**config.mk**
```make
export PLATFORM = asap7
export DESIGN_NAME = noc_input_fifo
export DESIGN_NICKNAME = d
export VERILOG_FILES = /design/src/rtl/noc_input_fifo.sv
export SDC_FILE = /design/constraint.sdc
export NUM_CORES = 1
export LEC_CHECK = 0
export ABC_CLOCK_PERIOD_IN_PS = 420
export BUFFER_PORTS_ARGS = -buffer_cell BUFx2_ASAP7_75t_R
export CORE_MARGIN = 0.75
export CORE_UTILIZATION = 59
export CORNER = WC
export DETAILED_ROUTE_END_ITERATION = 10
export GPL_ROUTABILITY_DRIVEN = 0
export PLACE_DENSITY_LB_ADDON = 0.25
export SYNTH_ARGS = -nofsm -noshare
export SYNTH_HDL_FRONTEND = slang
export SYNTH_SLANG_ARGS = --single-unit
```
**constraint.sdc**
```tcl
# times in ps, capacitances in fF
create_clock -name clk -period 420 [get_ports clk]
set_clock_uncertainty 10 [all_clocks]
set_input_delay 84 -clock clk [delete_from_list [all_inputs] [get_ports clk]]
set_output_delay 84 -clock clk [all_outputs]
set_load 10 [all_outputs]
```
**src/rtl/noc_input_fifo.sv**
```systemverilog
// rtl/noc_input_fifo.sv - flit input FIFO with val/ret upstream handshake and FWFT head
//
// Purpose: circular flit buffer ahead of the router output flow-control stage.
//   Upstream writes with val_in when ret_out is high; the downstream stage sees
//   the head flit on data_out with empty, and pops with read.
// Ports:
//   clk, rst_n          clock, asynchronous active-low reset
//   data_in, val_in     incoming flit and its valid
//   ret_out             high when a flit can be accepted (== ~full)
//   data_out            head flit, first-word-fall-through
//   empty, full, count  occupancy status decoded from registered count
//   read                pop request from the output flow-control stage
//   err                 (only with NOC_FIFO_ERR_FLAG_EN) sticky flag for a write
//                       while full or a read while empty
// Optional feature macro: NOC_FIFO_ERR_FLAG_EN

module noc_input_fifo #(
  parameter int DATA_WIDTH = 32,
  parameter int DEPTH      = 4,
  parameter int ADDR_W     = 2
) (
  input  logic                  clk,
  input  logic                  rst_n,
  input  logic [DATA_WIDTH-1:0] data_in,
  input  logic                  val_in,
  output logic                  ret_out,
  output logic [DATA_WIDTH-1:0] data_out,
  output logic                  empty,
  output logic                  full,
  input  logic                  read,
  output logic [ADDR_W:0]       count
`ifdef NOC_FIFO_ERR_FLAG_EN
  ,
  output logic                  err
`endif
);

  localparam logic [ADDR_W:0] FULL_COUNT = (ADDR_W+1)'(DEPTH);

  logic [DATA_WIDTH-1:0] mem [DEPTH];
  logic [ADDR_W-1:0]     wr_ptr;
  logic [ADDR_W-1:0]     rd_ptr;
  logic                  wr_fire;
  logic                  rd_fire;

  // Status is decoded from registered count only, so ret_out has no
  // combinational dependence on read.
  assign empty   = (count == '0);
  assign full    = (count == FULL_COUNT);
  assign ret_out = ~full;

  // When full and read arrive together only the read fires; when empty and
  // val_in arrive together only the write fires.
  assign wr_fire = val_in & ~full;
  assign rd_fire = read & ~empty;

  assign data_out = mem[rd_ptr];

  // Storage is deliberately not reset; control never looks at its contents.
  always_ff @(posedge clk) begin
    if (wr_fire) begin
      mem[wr_ptr] <= data_in;
    end
  end

  always_ff @(posedge clk or negedge rst_n) begin
    if (!rst_n) begin
      wr_ptr <= '0;
      rd_ptr <= '0;
      count  <= '0;
    end else begin
      if (wr_fire) begin
        wr_ptr <= wr_ptr + 1'b1;
      end
      if (rd_fire) begin
        rd_ptr <= rd_ptr + 1'b1;
      end
      if (wr_fire && !rd_fire) begin
        count <= count + 1'b1;
      end else if (rd_fire && !wr_fire) begin
        count <= count - 1'b1;
      end
    end
  end

`ifdef NOC_FIFO_ERR_FLAG_EN
  always_ff @(posedge clk or negedge rst_n) begin
    if (!rst_n) begin
      err <= 1'b0;
    end else if ((val_in && full) || (read && empty)) begin
      err <= 1'b1;
    end
  end
`endif

endmodule

```
-- After elaboration in Yosys (flattened, before gate mapping)
Memory sizes are Yosys's and may differ from the RTL's.
Index checks and enable logic that the tools add are counted.
- eq/ne operators: 1
- reductions and logical operators: 6
- order comparisons: 0
- multiply operators: 0
- div/mod/pow operators: 0
- shift operators: 0
- muxes and demuxes: 4
- bitwise operators: 4
- add/subtract/negate cells: 4
- operators with widths (operator ; count):
    $mux 3 ; 2
    $add 2x1->2 const B ; 2
    $add 3x1->3 const B ; 1
    $eq 3x3->1 const B ; 1
    $logic_not 3->1 ; 1
    $sub 3x1->3 const B ; 1
    $and 1x1->1 ; 2
    $logic_and 1x1->1 ; 2
    $logic_not 1->1 ; 2
    $mux 1 ; 2
    $not 1->1 ; 2
    $reduce_bool 2->1 ; 1
- latch bits: 0
- input bits: 36
- bits in read-only memories: 0
- memories kept: 1
- bits in writable memories: 128
- word-level logic and storage cells: 23
- bits in registers: 7
- output and inout port bits: 38
- memories (name ; words ; width ; read ports ; clocked after Yosys merged registers in ; write ports ; line ; source):
    mem ; 4 ; 32 ; 1 ; 0 ; 1 ; 40 ; logic [DATA_WIDTH-1:0] mem [DEPTH];

-- Depth between registers and ports, before layout
Gate-level depths: netlist of the first run.
- word-level depth: 7
- gate-level depth with buffers: 7
- depth with buffers taken out: 4

-- Worst setup path after synthesis of the first run
No wires, ideal clock.
- path kind: reg-to-output
- start: register rd_ptr[0]
- end: output port data_out[10]
- arrival: 355.1 ps
- buffers on the path: 2
- stages on the path, launching flop included: 6
- data required time: 326.0 ps
- setup slack: -29.1 ps
- cells stage by stage: DFFASRHQNx1 BUFx2 BUFx2 NAND2x1 OA21x2 AO21x1
- longest elaborated chain between the ends: 1
- RTL lines (item ; line ; source):
    from (decl) ; 42 ; logic [ADDR_W-1:0] rd_ptr;
    from (signal assigned) ; 76 ; rd_ptr <= rd_ptr + 1'b1;
    $mem_v2 4x32 ; - ;
    to (decl) ; 27 ; output logic [DATA_WIDTH-1:0] data_out,
No other way between the ends.

-- Worst setup path in the final report of the first run
- start: register rd_ptr[0]
- end: output port data_out[28]
Same word-level chain as after synthesis.

==> results of run 1 <==
[cells by family after synthesis]
family | share of synthesized area, %
compound gates | 24.69
xor+xnor | 0.8757
buf+inv | 10.60
flops | 43.66
other cells | 0.04776
simple gates | 20.12
[worst reg2reg max path: cells and delay by family, from the launching register on]
kind                   cells  stage delay [ps]
AO/OA/AOI/OAI              2              118
buffers and inverters      3              119
flip-flops                 1               91
AND/OR/NAND/NOR            2               49
[synth_stat cells (all sizes together)]
library cell / instances / area share [%]
NAND2: 67 / 6.5
OA21: 34 / 3.8
OR5: 1 / 0.13
OR2: 1 / 0.096
OA211: 37 / 4.7
TIEHI: 1 / 0.048
DFFASRHQN: 7 / 2.9
DFFHQN: 128 / 41
OAI21: 1 / 0.13
OR3: 2 / 0.19
XOR2: 1 / 0.18
AO21: 161 / 16
NOR2: 99 / 9.5
XNOR2: 4 / 0.70
BUF: 54 / 7.1
AND2: 3 / 0.29
INV: 73 / 3.5
AND3: 36 / 3.4
[sequential cells by signal, indices dropped and copies added, names as in the netlist]
register,cells
rd_ptr,2
mem,128
wr_ptr,2
count,3
[path summary, 6_finish.rpt]
path	from	end	slack [ps]	cells after the start
setup / recovery	rd_ptr[0]	data_out[28]	-145	7
hold / removal	rst_n	count[1]	17	4
setup reg to reg	count[0]	mem[1][28]	11	7
hold reg to reg	mem[1][0]	mem[1][0]	88	2
max in group asynchronous	rst_n	rd_ptr[1]	352	4
min in group clk	data_in[22]	mem[2][22]	18	3
[what timing repair did]
item	4_1_cts	5_1_grt
setup endpoints to repair	38	67
endpoints found under the hold margin	103	0
gates resized for setup	138	39
hold buffers	35	0
cloned	6	4
setup buffers	11	7
pin swaps	1	1
[area by class of cell]
class | instances | area share [%]
clock inverter | 2 | 0.1294
multi-input combinational | 448 | 37.97
clock buffer | 29 | 4.037
timing repair buffer | 170 | 16.83
tie | 7 | 0.2717
inverter | 73 | 2.950
sequential | 135 | 35.48
tap | 90 | 2.329
[metrics by stage]
stage	hold slack, ps	cell area [um^2]	TNS, ps
after global placement	75.94	97.64	-342.1
final	17.23	112.7	-4422
after detailed placement	77.13	97.64	-418.6
after CTS	13.65	110.2	-4227
after floorplan	45.75	92.35	-95.17
after global routing	10.65	112.7	-4983
[layer usage]
metal / wire (um) / share of wire, %
M6: 0 / 0
M4: 166 / 9.4
M2: 670 / 38
M5: 40 / 2.3
M7: 0 / 0
M3: 895 / 50
[cell usage in the layout, fill, tap and decap left out, drive strengths merged]
cell type  Yosys  layout
BUF           54     199
OAI21          1       1
OR5            1       1
OR2            1       1
DFFASRHQN      7       7
NAND2         67      67
NOR2          99      99
AND2           3       3
INV           73      75
DFFHQN       128     128
XNOR2          4       4
AND3          36      36
TIEHI          1       7
OA21          34      34
OA211         37      38
OR3            2       2
AO21         161     161
XOR2           1       1
==> impl_metrics.csv, run 1 <==
group,metric,value,unit
run_status,status,"finished, violations left",
run_status,violations,"negative setup slack",
clock_tree,clk_path_buf_depth,2,
final_layout,nFillCells,707,
global_routing,busiest_layer,"M2",
global_routing,grt.total_usage,11.26,%
logic_synthesis,syn-cell-area,91.58,um^2
clock_tree,clock_latency,122,ps
die,rows,45,
routing,drt_iter0_drc,147,
final_layout,layout.cells.non_filler,954,
global_routing,grt_max_degree,39,
die,dieArea,194.8,um^2
run,maxCapViolCount,0,
critical_path,critical_path.top_delay_family,"buffers and inverters",
die,die_w,13.96,um
timing,postLayoutSetupSlackWorst,-144.8,ps
place,dp.cells,861,
routing,wirelength,1.773,mm
routing,vias,6498,
logic_synthesis,syn_area_per_cell,0.1290,um^2
die,initial_core_util,60.69,%
final_layout,area_growth,23.04,%
timing,setup_viol,36,
timing,finalHoldViolations,0,
logic_synthesis,ys_types,23,
final_layout,drive_gt1_share,42.82,%
final_layout,multi_input_area,42.78,um^2
clock_tree,cts_sinks,135,
routing,wire_per_inst,1.858,um
place,io_buffers,73,
routing,drc_errors,0,
final_layout,antenna_cells,0,
critical_path,start_kind,"flop",
timing,max_slew_margin,66.40,%
timing,fmax,1770,MHz
timing,drv_slew,0,
routing,via_per_inst,6.811,
timing,period_minus_slack,564.8,ps
routing,drtPass1Iterations,4,
global_routing,grt.overflow.total,0,
routing,antenna_left,0,
clock_tree,cts_root_buf,"BUFx4",
timing,timing.final.crit_share,134.5,%
final_layout,regArea,39.98,um^2
die,io_pins,74,
die,dieHeight,13.96,um
critical_path,worstPathCellList,"BUFx3 > BUFx6f > BUFx12f > NAND2x1 > OA211x2 > AO21x2 > BUFx6f",
timing,rsz0062_at_grt,"yes",
global_routing,gr-usage-m4,3.301,%
critical_path,cp.arrival,471,ps
logic_synthesis,synth_cells,710,
critical_path,cp_slowest_stage_delay,90,ps
global_routing,grt_pass1_wl,2.834,mm
logic_synthesis,ys_seq_area_share,43.66,%
clock_tree,cts_max_level,4,
critical_path,cp.required,326,ps
logic_synthesis,synth_seq_cells,135,
min_path,worstHoldPathType,"in2async",
critical_path,cp-end-kind,"primary output",
global_routing,use_m2,24.93,%
critical_path,worst-path-buf-inv,4,
place,hpwl,1.079,mm
clock_tree,cts_tree,"done",
critical_path,critPathMaxFanout,15,
final_layout,final_nets,888,
critical_path,cpMostUsedCell,"BUFx6f",
clock_tree,cts_buffers,17,
place,pre_cts_ws,-19.71,ps
die,core,150.9,um^2
critical_path,cpMaxStageDelayCell,"DFFASRHQNx1",
global_routing,grt_pass1_vias,6281,
final_layout,post-route-util,74.67,%
timing,worst_slew_pin_slew,107.5,ps
global_routing,grt_use_m3,23.24,%
clock_tree,path_clk_slew,21,ps
critical_path,path_class,"reg2out",
logic_synthesis,yosysWarnings,1,
Power of run 1 is left out: the tool's default activity adds up to more than one toggle a clock period on the data nets, which glitch-free logic cannot reach.
==> inputs of run 2 (changes only) <==
--- a/config.mk
+++ b/config.mk
@@ -5,10 +5,11 @@
 export SDC_FILE = /design/constraint.sdc
 export NUM_CORES = 1
 export LEC_CHECK = 0
+export ABC_AREA = 1
 export ABC_CLOCK_PERIOD_IN_PS = 420
 export BUFFER_PORTS_ARGS = -buffer_cell BUFx2_ASAP7_75t_R
 export CORE_MARGIN = 0.75
-export CORE_UTILIZATION = 59
+export CORE_UTILIZATION = 40
 export CORNER = WC
 export DETAILED_ROUTE_END_ITERATION = 10
 export GPL_ROUTABILITY_DRIVEN = 0
==> impl_metrics.csv, run 2 <==
group,metric,value,unit
clock_tree,cts_buffers,17,
critical_path,cpMaxStageDelayCell,"DFFASRHQNx1",
final_layout,final_nets,967,
final_layout,largest_register_ffs,128,
timing,worst_slew_pin_slew,89.97,ps
critical_path,cp_slowest_stage_delay,89,ps
clock_tree,clock_latency,124,ps
run_status,violations,"negative setup slack",
global_routing,grt_max_degree,43,
global_routing,grt_pass1_wl,3.104,mm
timing,fmax,1839,MHz
critical_path,worst-path-buf-inv,4,
final_layout,layout.cells.non_filler,1056,
die,dieHeight,16.79,um
die,core,231.1,um^2
clock_tree,cts_tree,"done",
clock_tree,path_clk_slew,27,ps
place,hpwl,1.244,mm
final_layout,area_growth,46.50,%
logic_synthesis,yosys-top-cells-area,"DFFHQNx1 (40%), OAI21x1 (16%), NAND2x1 (14%), AO21x1 (12%), INVx1 (5.0%)",
place,io_buffers,73,
critical_path,cpMostUsedCell,"AO21x1",
logic_synthesis,synthFlopType,"DFFHQNx1",
power,seq_power_share,26.5,%
power,p_leak,1878,nW
critical_path,critical_path.top_delay_family,"buffers and inverters",
die,die_w,16.79,um
clock_tree,cts_root_buf,"BUFx4",
global_routing,grt.total_usage,8.509,%
critical_path,r2r-end,"mem[1][12]",
critical_path,cp-end-kind,"primary output",
global_routing,grt_pass1_vias,6609,
logic_synthesis,ys_types,26,
power,switching_share,43.07,%
routing,wirelength,2.188,mm
critical_path,reg2reg_from,"count[1]",
die,rows,56,
routing,drc_errors,0,
power,total_power,2.552,mW
final_layout,layout_commonest_cell,"OAI21x1",
die,dieArea,281.9,um^2
routing,vias,6842,
logic_synthesis,yosys.area.top_type,"DFFHQNx1",
power,pwr-share-clk,12.0,%
final_layout,antenna_cells,0,
routing,via_per_inst,6.479,
clock_tree,cts_max_level,4,
routing,drtPass1Iterations,2,
power,p_comb_share,61.5,%
clock_tree,cts_sinks,135,
critical_path,ff2ff_path_depth,9,
timing,drv_slew,0,
critical_path,critPathMaxFanout,10,
power,p_sw,1.099,mW
final_layout,top_regs,"mem (128), count (3)",
critical_path,cp.arrival,450,ps
critical_path,crit_end,"data_out[7]",
critical_path,critPathLaunch,"rd_ptr[1]",
final_layout,max_flop_register,"mem",
timing,setup_viol,130,
logic_synthesis,yosys-top-cells-count,"NAND2x1 (153), OAI21x1 (131), AO21x1 (129)",
critical_path,regToRegSetupSlack,-41,ps
die,initial_core_util,40.47,%
critical_path,cp.depth,7,
critical_path,cp.required,326,ps
logic_synthesis,syn-cell-area,93.50,um^2
logic_synthesis,ys_seq_area_share,42.76,%
critical_path,start_kind,"flop",
final_layout,final_cell_mix,"OAI21x1 (131), AO21x1 (129), DFFHQNx1 (128)",
logic_synthesis,yosysMostFrequentCell,"NAND2x1",
logic_synthesis,syn_area_per_cell,0.1270,um^2
routing,drt_iter0_drc,71,
timing,period_minus_slack,543.9,ps
critical_path,worstPathCellList,"BUFx3 > INVx5 > BUFx12f > AO21x1 > AO21x1 > NAND2x2 > BUFx6f",
logic_synthesis,synth_seq_cells,135,
timing,max_slew_margin,71.88,%
routing,wire_per_inst,2.072,um
power,p_int,1.451,mW
final_layout,drive_gt1_share,41.53,%
logic_synthesis,yosysWarnings,1,
logic_synthesis,async_flop_share,5.185,%
timing,timing.final.crit_share,129.5,%
run_status,status,"finished, violations left",
power,power_density,18630,nW/um^2
timing,postLayoutSetupSlackWorst,-123.9,ps
clock_tree,clk_path_buf_depth,2,
power,ir_drop,0.008586,V
run,maxCapViolCount,0,
logic_synthesis,synthDominantCellAreaShare,39.92,%
critical_path,path_class,"reg2out",
die,io_pins,74,
routing,antenna_left,0,
timing,rsz0062_at_grt,"yes",
min_path,worstHoldPathType,"in2reg",
logic_synthesis,synth_cells,736,
timing,finalHoldViolations,0,
global_routing,grt.overflow.total,0,
place,dp.cells,924,
==> run 2: cells by family after synthesis <==
family | share of synthesized area, %
AO/OA/AOI/OAI | 28.69
flip-flops | 42.76
AND/OR/NAND/NOR | 17.51
other | 0.04678
buffers and inverters | 9.964
XOR/XNOR | 1.029
==> run 2: cell type report <==
class,count,area [um^2]
Clock buffer,17,3.368
Timing Repair Buffer,218,30.38
Tie cell,7,0.3062
Multi-Input combinational cell,445,50.90
Fill cell,1049,94.08
Sequential cell,135,39.98
Clock inverter,15,3.878
Inverter,107,4.899
Tap cell,112,3.266
==> run 2: worst min-delay path by stage <==
stage	endpoint	startpoint	cells after the start	slack, ps
after detailed placement	mem[2][24]	mem[2][24]	1	65
after CTS	count[2]	val_in	4	0.7
final	mem[3][2]	data_in[2]	4	10
after global placement	mem[2][9]	mem[2][9]	1	64
after global routing	mem[3][1]	data_in[1]	4	4
after floorplan	count[0]	rst_n	0	46
==> run 2: metal layers <==
layer	share of wire, %	global-route usage [%]	wire (um)
M2	38	18.68	841
M6	0	0	0
M3	54	18.32	1176
M5	1.1	1.811	25
M4	6.6	2.400	145
M7	0	0	0
==> run 2: what timing repair did <==
action                                 4_1_cts  5_1_grt
setup buffers                               18       27
pin swaps                                    3       21
endpoints found under the hold margin      128        1
gates cloned                                 5       19
hold buffers                                36        1
setup endpoints to repair                   71      161
resized for setup                          199      150
==> run 2: tightest hold or removal path, delay by kind of cell <==
| family | cells | cell delay [ps] |
|---|---|---|
| buffers and inverters | 2 | 55 |
| and+or+nand+nor | 1 | 16 |
| AOI/OAI and AO/OA | 1 | 11 |
==> run 2: power by group through the flow <==
stage               clock network (mW)  registers (mW)  logic, mW
detailed placement                   0           0.686       1.19
global route                     0.320           0.685       1.62
finish                           0.307           0.675       1.57
CTS                              0.310           0.675       1.41
floorplan                            0           0.673       1.02
global placement                     0           0.683       1.18
==> run 2: through the flow <==
stage	area [um^2]	setup TNS (ps)	util, %	setup WS, ps	hold slack (ps)
finish	137.0	-5360	59.28	-123.9	9.727
global route	137.0	-7283	59.28	-140.5	4.469
CTS	124.7	-4348	53.96	-125.7	0.7404
detailed placement	106.4	-572.6	46.05	-18.15	65.25
global placement	106.4	-389.0	46.05	-14.74	64.27
floorplan	98.76	-1201	-	-24.73	45.75
(Power assumes the default switching activity.)
==> inputs of run 3 (changes only) <==
--- a/config.mk
+++ b/config.mk
@@ -6,7 +6,7 @@
 export NUM_CORES = 1
 export LEC_CHECK = 0
 export ABC_AREA = 1
-export ABC_CLOCK_PERIOD_IN_PS = 420
+export ABC_CLOCK_PERIOD_IN_PS = 511
 export BUFFER_PORTS_ARGS = -buffer_cell BUFx2_ASAP7_75t_R
 export CORE_MARGIN = 0.75
 export CORE_UTILIZATION = 40
@@ -14,6 +14,7 @@
 export DETAILED_ROUTE_END_ITERATION = 10
 export GPL_ROUTABILITY_DRIVEN = 0
 export PLACE_DENSITY_LB_ADDON = 0.25
+export SKIP_CTS_REPAIR_TIMING = 1
 export SYNTH_ARGS = -nofsm -noshare
 export SYNTH_HDL_FRONTEND = slang
 export SYNTH_SLANG_ARGS = --single-unit
==> constraint.sdc (replaced) <==
# times in ps, capacitances in fF
create_clock -name clk -period 511 [get_ports clk]
set_clock_uncertainty 10 [all_clocks]
set_input_delay 102.2 -clock clk [delete_from_list [all_inputs] [get_ports clk]]
set_output_delay 102.2 -clock clk [all_outputs]
set_load 10 [all_outputs]
==> impl_metrics.csv, run 3 (synthesis results as in run 2) <==
group,metric,value,unit
run_status,status,"finished, violations left",
run_status,violations,"negative setup slack",
routing,drtPass1Iterations,2,
global_routing,grt_max_degree,49,
power,p_comb_share,54.1,%
power,p_int,1.043,mW
final_layout,final_nets,847,
die,dieHeight,16.79,um
final_layout,layout_commonest_cell,"NAND2x1",
timing,setup_viol,32,
final_layout,post-route-util,47.29,%
routing,drt_iter0_drc,44,
power,switching_share,42.45,%
timing,max_slew_margin,37.52,%
routing,wire_per_inst,1.777,um
die,rows,56,
timing,drv_slew,0,
die,io_pins,74,
die,dieArea,281.9,um^2
global_routing,grt_pass1_vias,5618,
clock_tree,path_clk_slew,25,ps
global_routing,grt_pass1_wl,2.660,mm
critical_path,cp-end-kind,"primary output",
timing,finalHoldViolations,0,
timing,rsz0062_at_grt,"yes",
power,total_power,1.815,mW
critical_path,critPathMaxFanout,25,
power,power_density,16610,nW/um^2
timing,timing.final.crit_share,112.0,%
min_path,worstHoldPathType,"in2reg",
final_layout,area_growth,16.87,%
place,io_buffers,73,
routing,antenna_left,0,
critical_path,path_class,"reg2out",
routing,vias,5915,
timing,tns,-1744,ps
die,die_w,16.79,um
final_layout,antenna_cells,0,
routing,wirelength,1.663,mm
die,initial_core_util,40.47,%
timing,worst_slew_pin_slew,199.9,ps
power,ir_drop,0.005734,V
routing,drc_errors,0,
final_layout,layout.cells.non_filler,936,
die,core,231.1,um^2
timing,period_minus_slack,572.2,ps
global_routing,grt.overflow.total,0,
critical_path,start_kind,"flop",
power,p_sw,0.7703,mW
place,dp.cells,899,
final_layout,max_flop_register,"mem",
clock_tree,cts_buffers,17,
global_routing,grt.total_usage,7.378,%
clock_tree,clk_path_buf_depth,2,
final_layout,drive_gt1_share,18.57,%
timing,postLayoutSetupSlackWorst,-61.19,ps
clock_tree,cts_max_level,4,
final_layout,top_regs,"mem (128), count (3)",
routing,via_per_inst,6.319,
clock_tree,cts_tree,"done",
critical_path,cp.required,399,ps
run,maxCapViolCount,0,
power,pwr-share-clk,15.4,%
timing,fmax,1748,MHz
power,p_leak,1241,nW
power,seq_power_share,30.5,%
timing,holdWs,7.074,ps
final_layout,final_cell_mix,"NAND2x1 (153), OAI21x1 (131), AO21x1 (129)",
critical_path,cp.arrival,460,ps
clock_tree,clock_latency,124,ps
clock_tree,cts_sinks,135,
final_layout,largest_register_ffs,128,
clock_tree,cts_root_buf,"BUFx4",
place,hpwl,1.071,mm
-- run 3: changes by cell type in the layout (fill, tap and decap cells not counted), moves of 3 or more --
| cell | previous run | this run |
|---|---|---|
| BUFx12f | 46 | 2 |
| CKINVDCx5p33 | 4 | 1 |
| BUFx6f | 68 | 37 |
| BUFx3 | 11 | 3 |
| NAND2x1 | 42 | 153 |
| CKINVDCx6p67 | 4 | 0 |
| INVx1 | 100 | 103 |
| BUFx2 | 87 | 51 |
| BUFx24 | 0 | 3 |
| NAND2x2 | 121 | 10 |
| BUFx5 | 0 | 3 |
-- run 3: per-layer routing --
metal  track usage, %  vias to the layer above  routed length, um
M1                  -                     2478                  -
M2              18.12                     3161                744
M6                  0                        0                  0
M3              13.41                      221                763
M5              2.231                        0                 47
M7                  0                        -                  0
M4              2.581                       55                108
-- run 3: final timing paths --
path	startpoint	endpoint	slack (ps)	cells past startpoint
setup / recovery	rd_ptr[1]	data_out[19]	-61	6
hold / removal	data_in[0]	mem[2][0]	7	3
setup reg to reg	count[1]	mem[3][22]	51	8
hold reg to reg	mem[2][1]	mem[2][1]	65	1
max in group asynchronous	rst_n	rd_ptr[0]	452	3
min in group asynchronous	rst_n	count[2]	9	3
-- run 3: critical path, cell delays in order, from the launching register on --
cell and delay (ps):
DFFASRHQNx1 115, INVx3 37, BUFx12f 41, AO21x1 36
AO21x1 38, NAND2x1 24, BUFx6f 39
-- run 3: through the flow --
stage,instance area (um^2),worst slack (ps)
after global placement,99.96,53.23
final,109.3,-61.19
after CTS,106.1,-84.96
after detailed placement,99.96,51.08
after floorplan,93.76,46.02
after global routing,109.3,-78.14
-- run 3: power groups by stage --
stage	sequential, mW	clock (mW)	combinational [mW]
finish	0.553	0.280	0.982
global route	0.562	0.293	1.03
CTS	0.553	0.284	0.885
detailed placement	0.562	0	0.881
global placement	0.562	0	0.879
floorplan	0.554	0	0.767
-- run 3: area by class of cell --
cell class / instances / area (um^2)
timing repair buffer: 98 / 10.61
clock inverter: 9 / 1.094
sequential: 135 / 39.98
multi-input combinational: 445 / 44.16
fill: 1183 / 121.8
inverter: 107 / 4.782
clock buffer: 23 / 5.074
tie: 7 / 0.3062
tap: 112 / 3.266
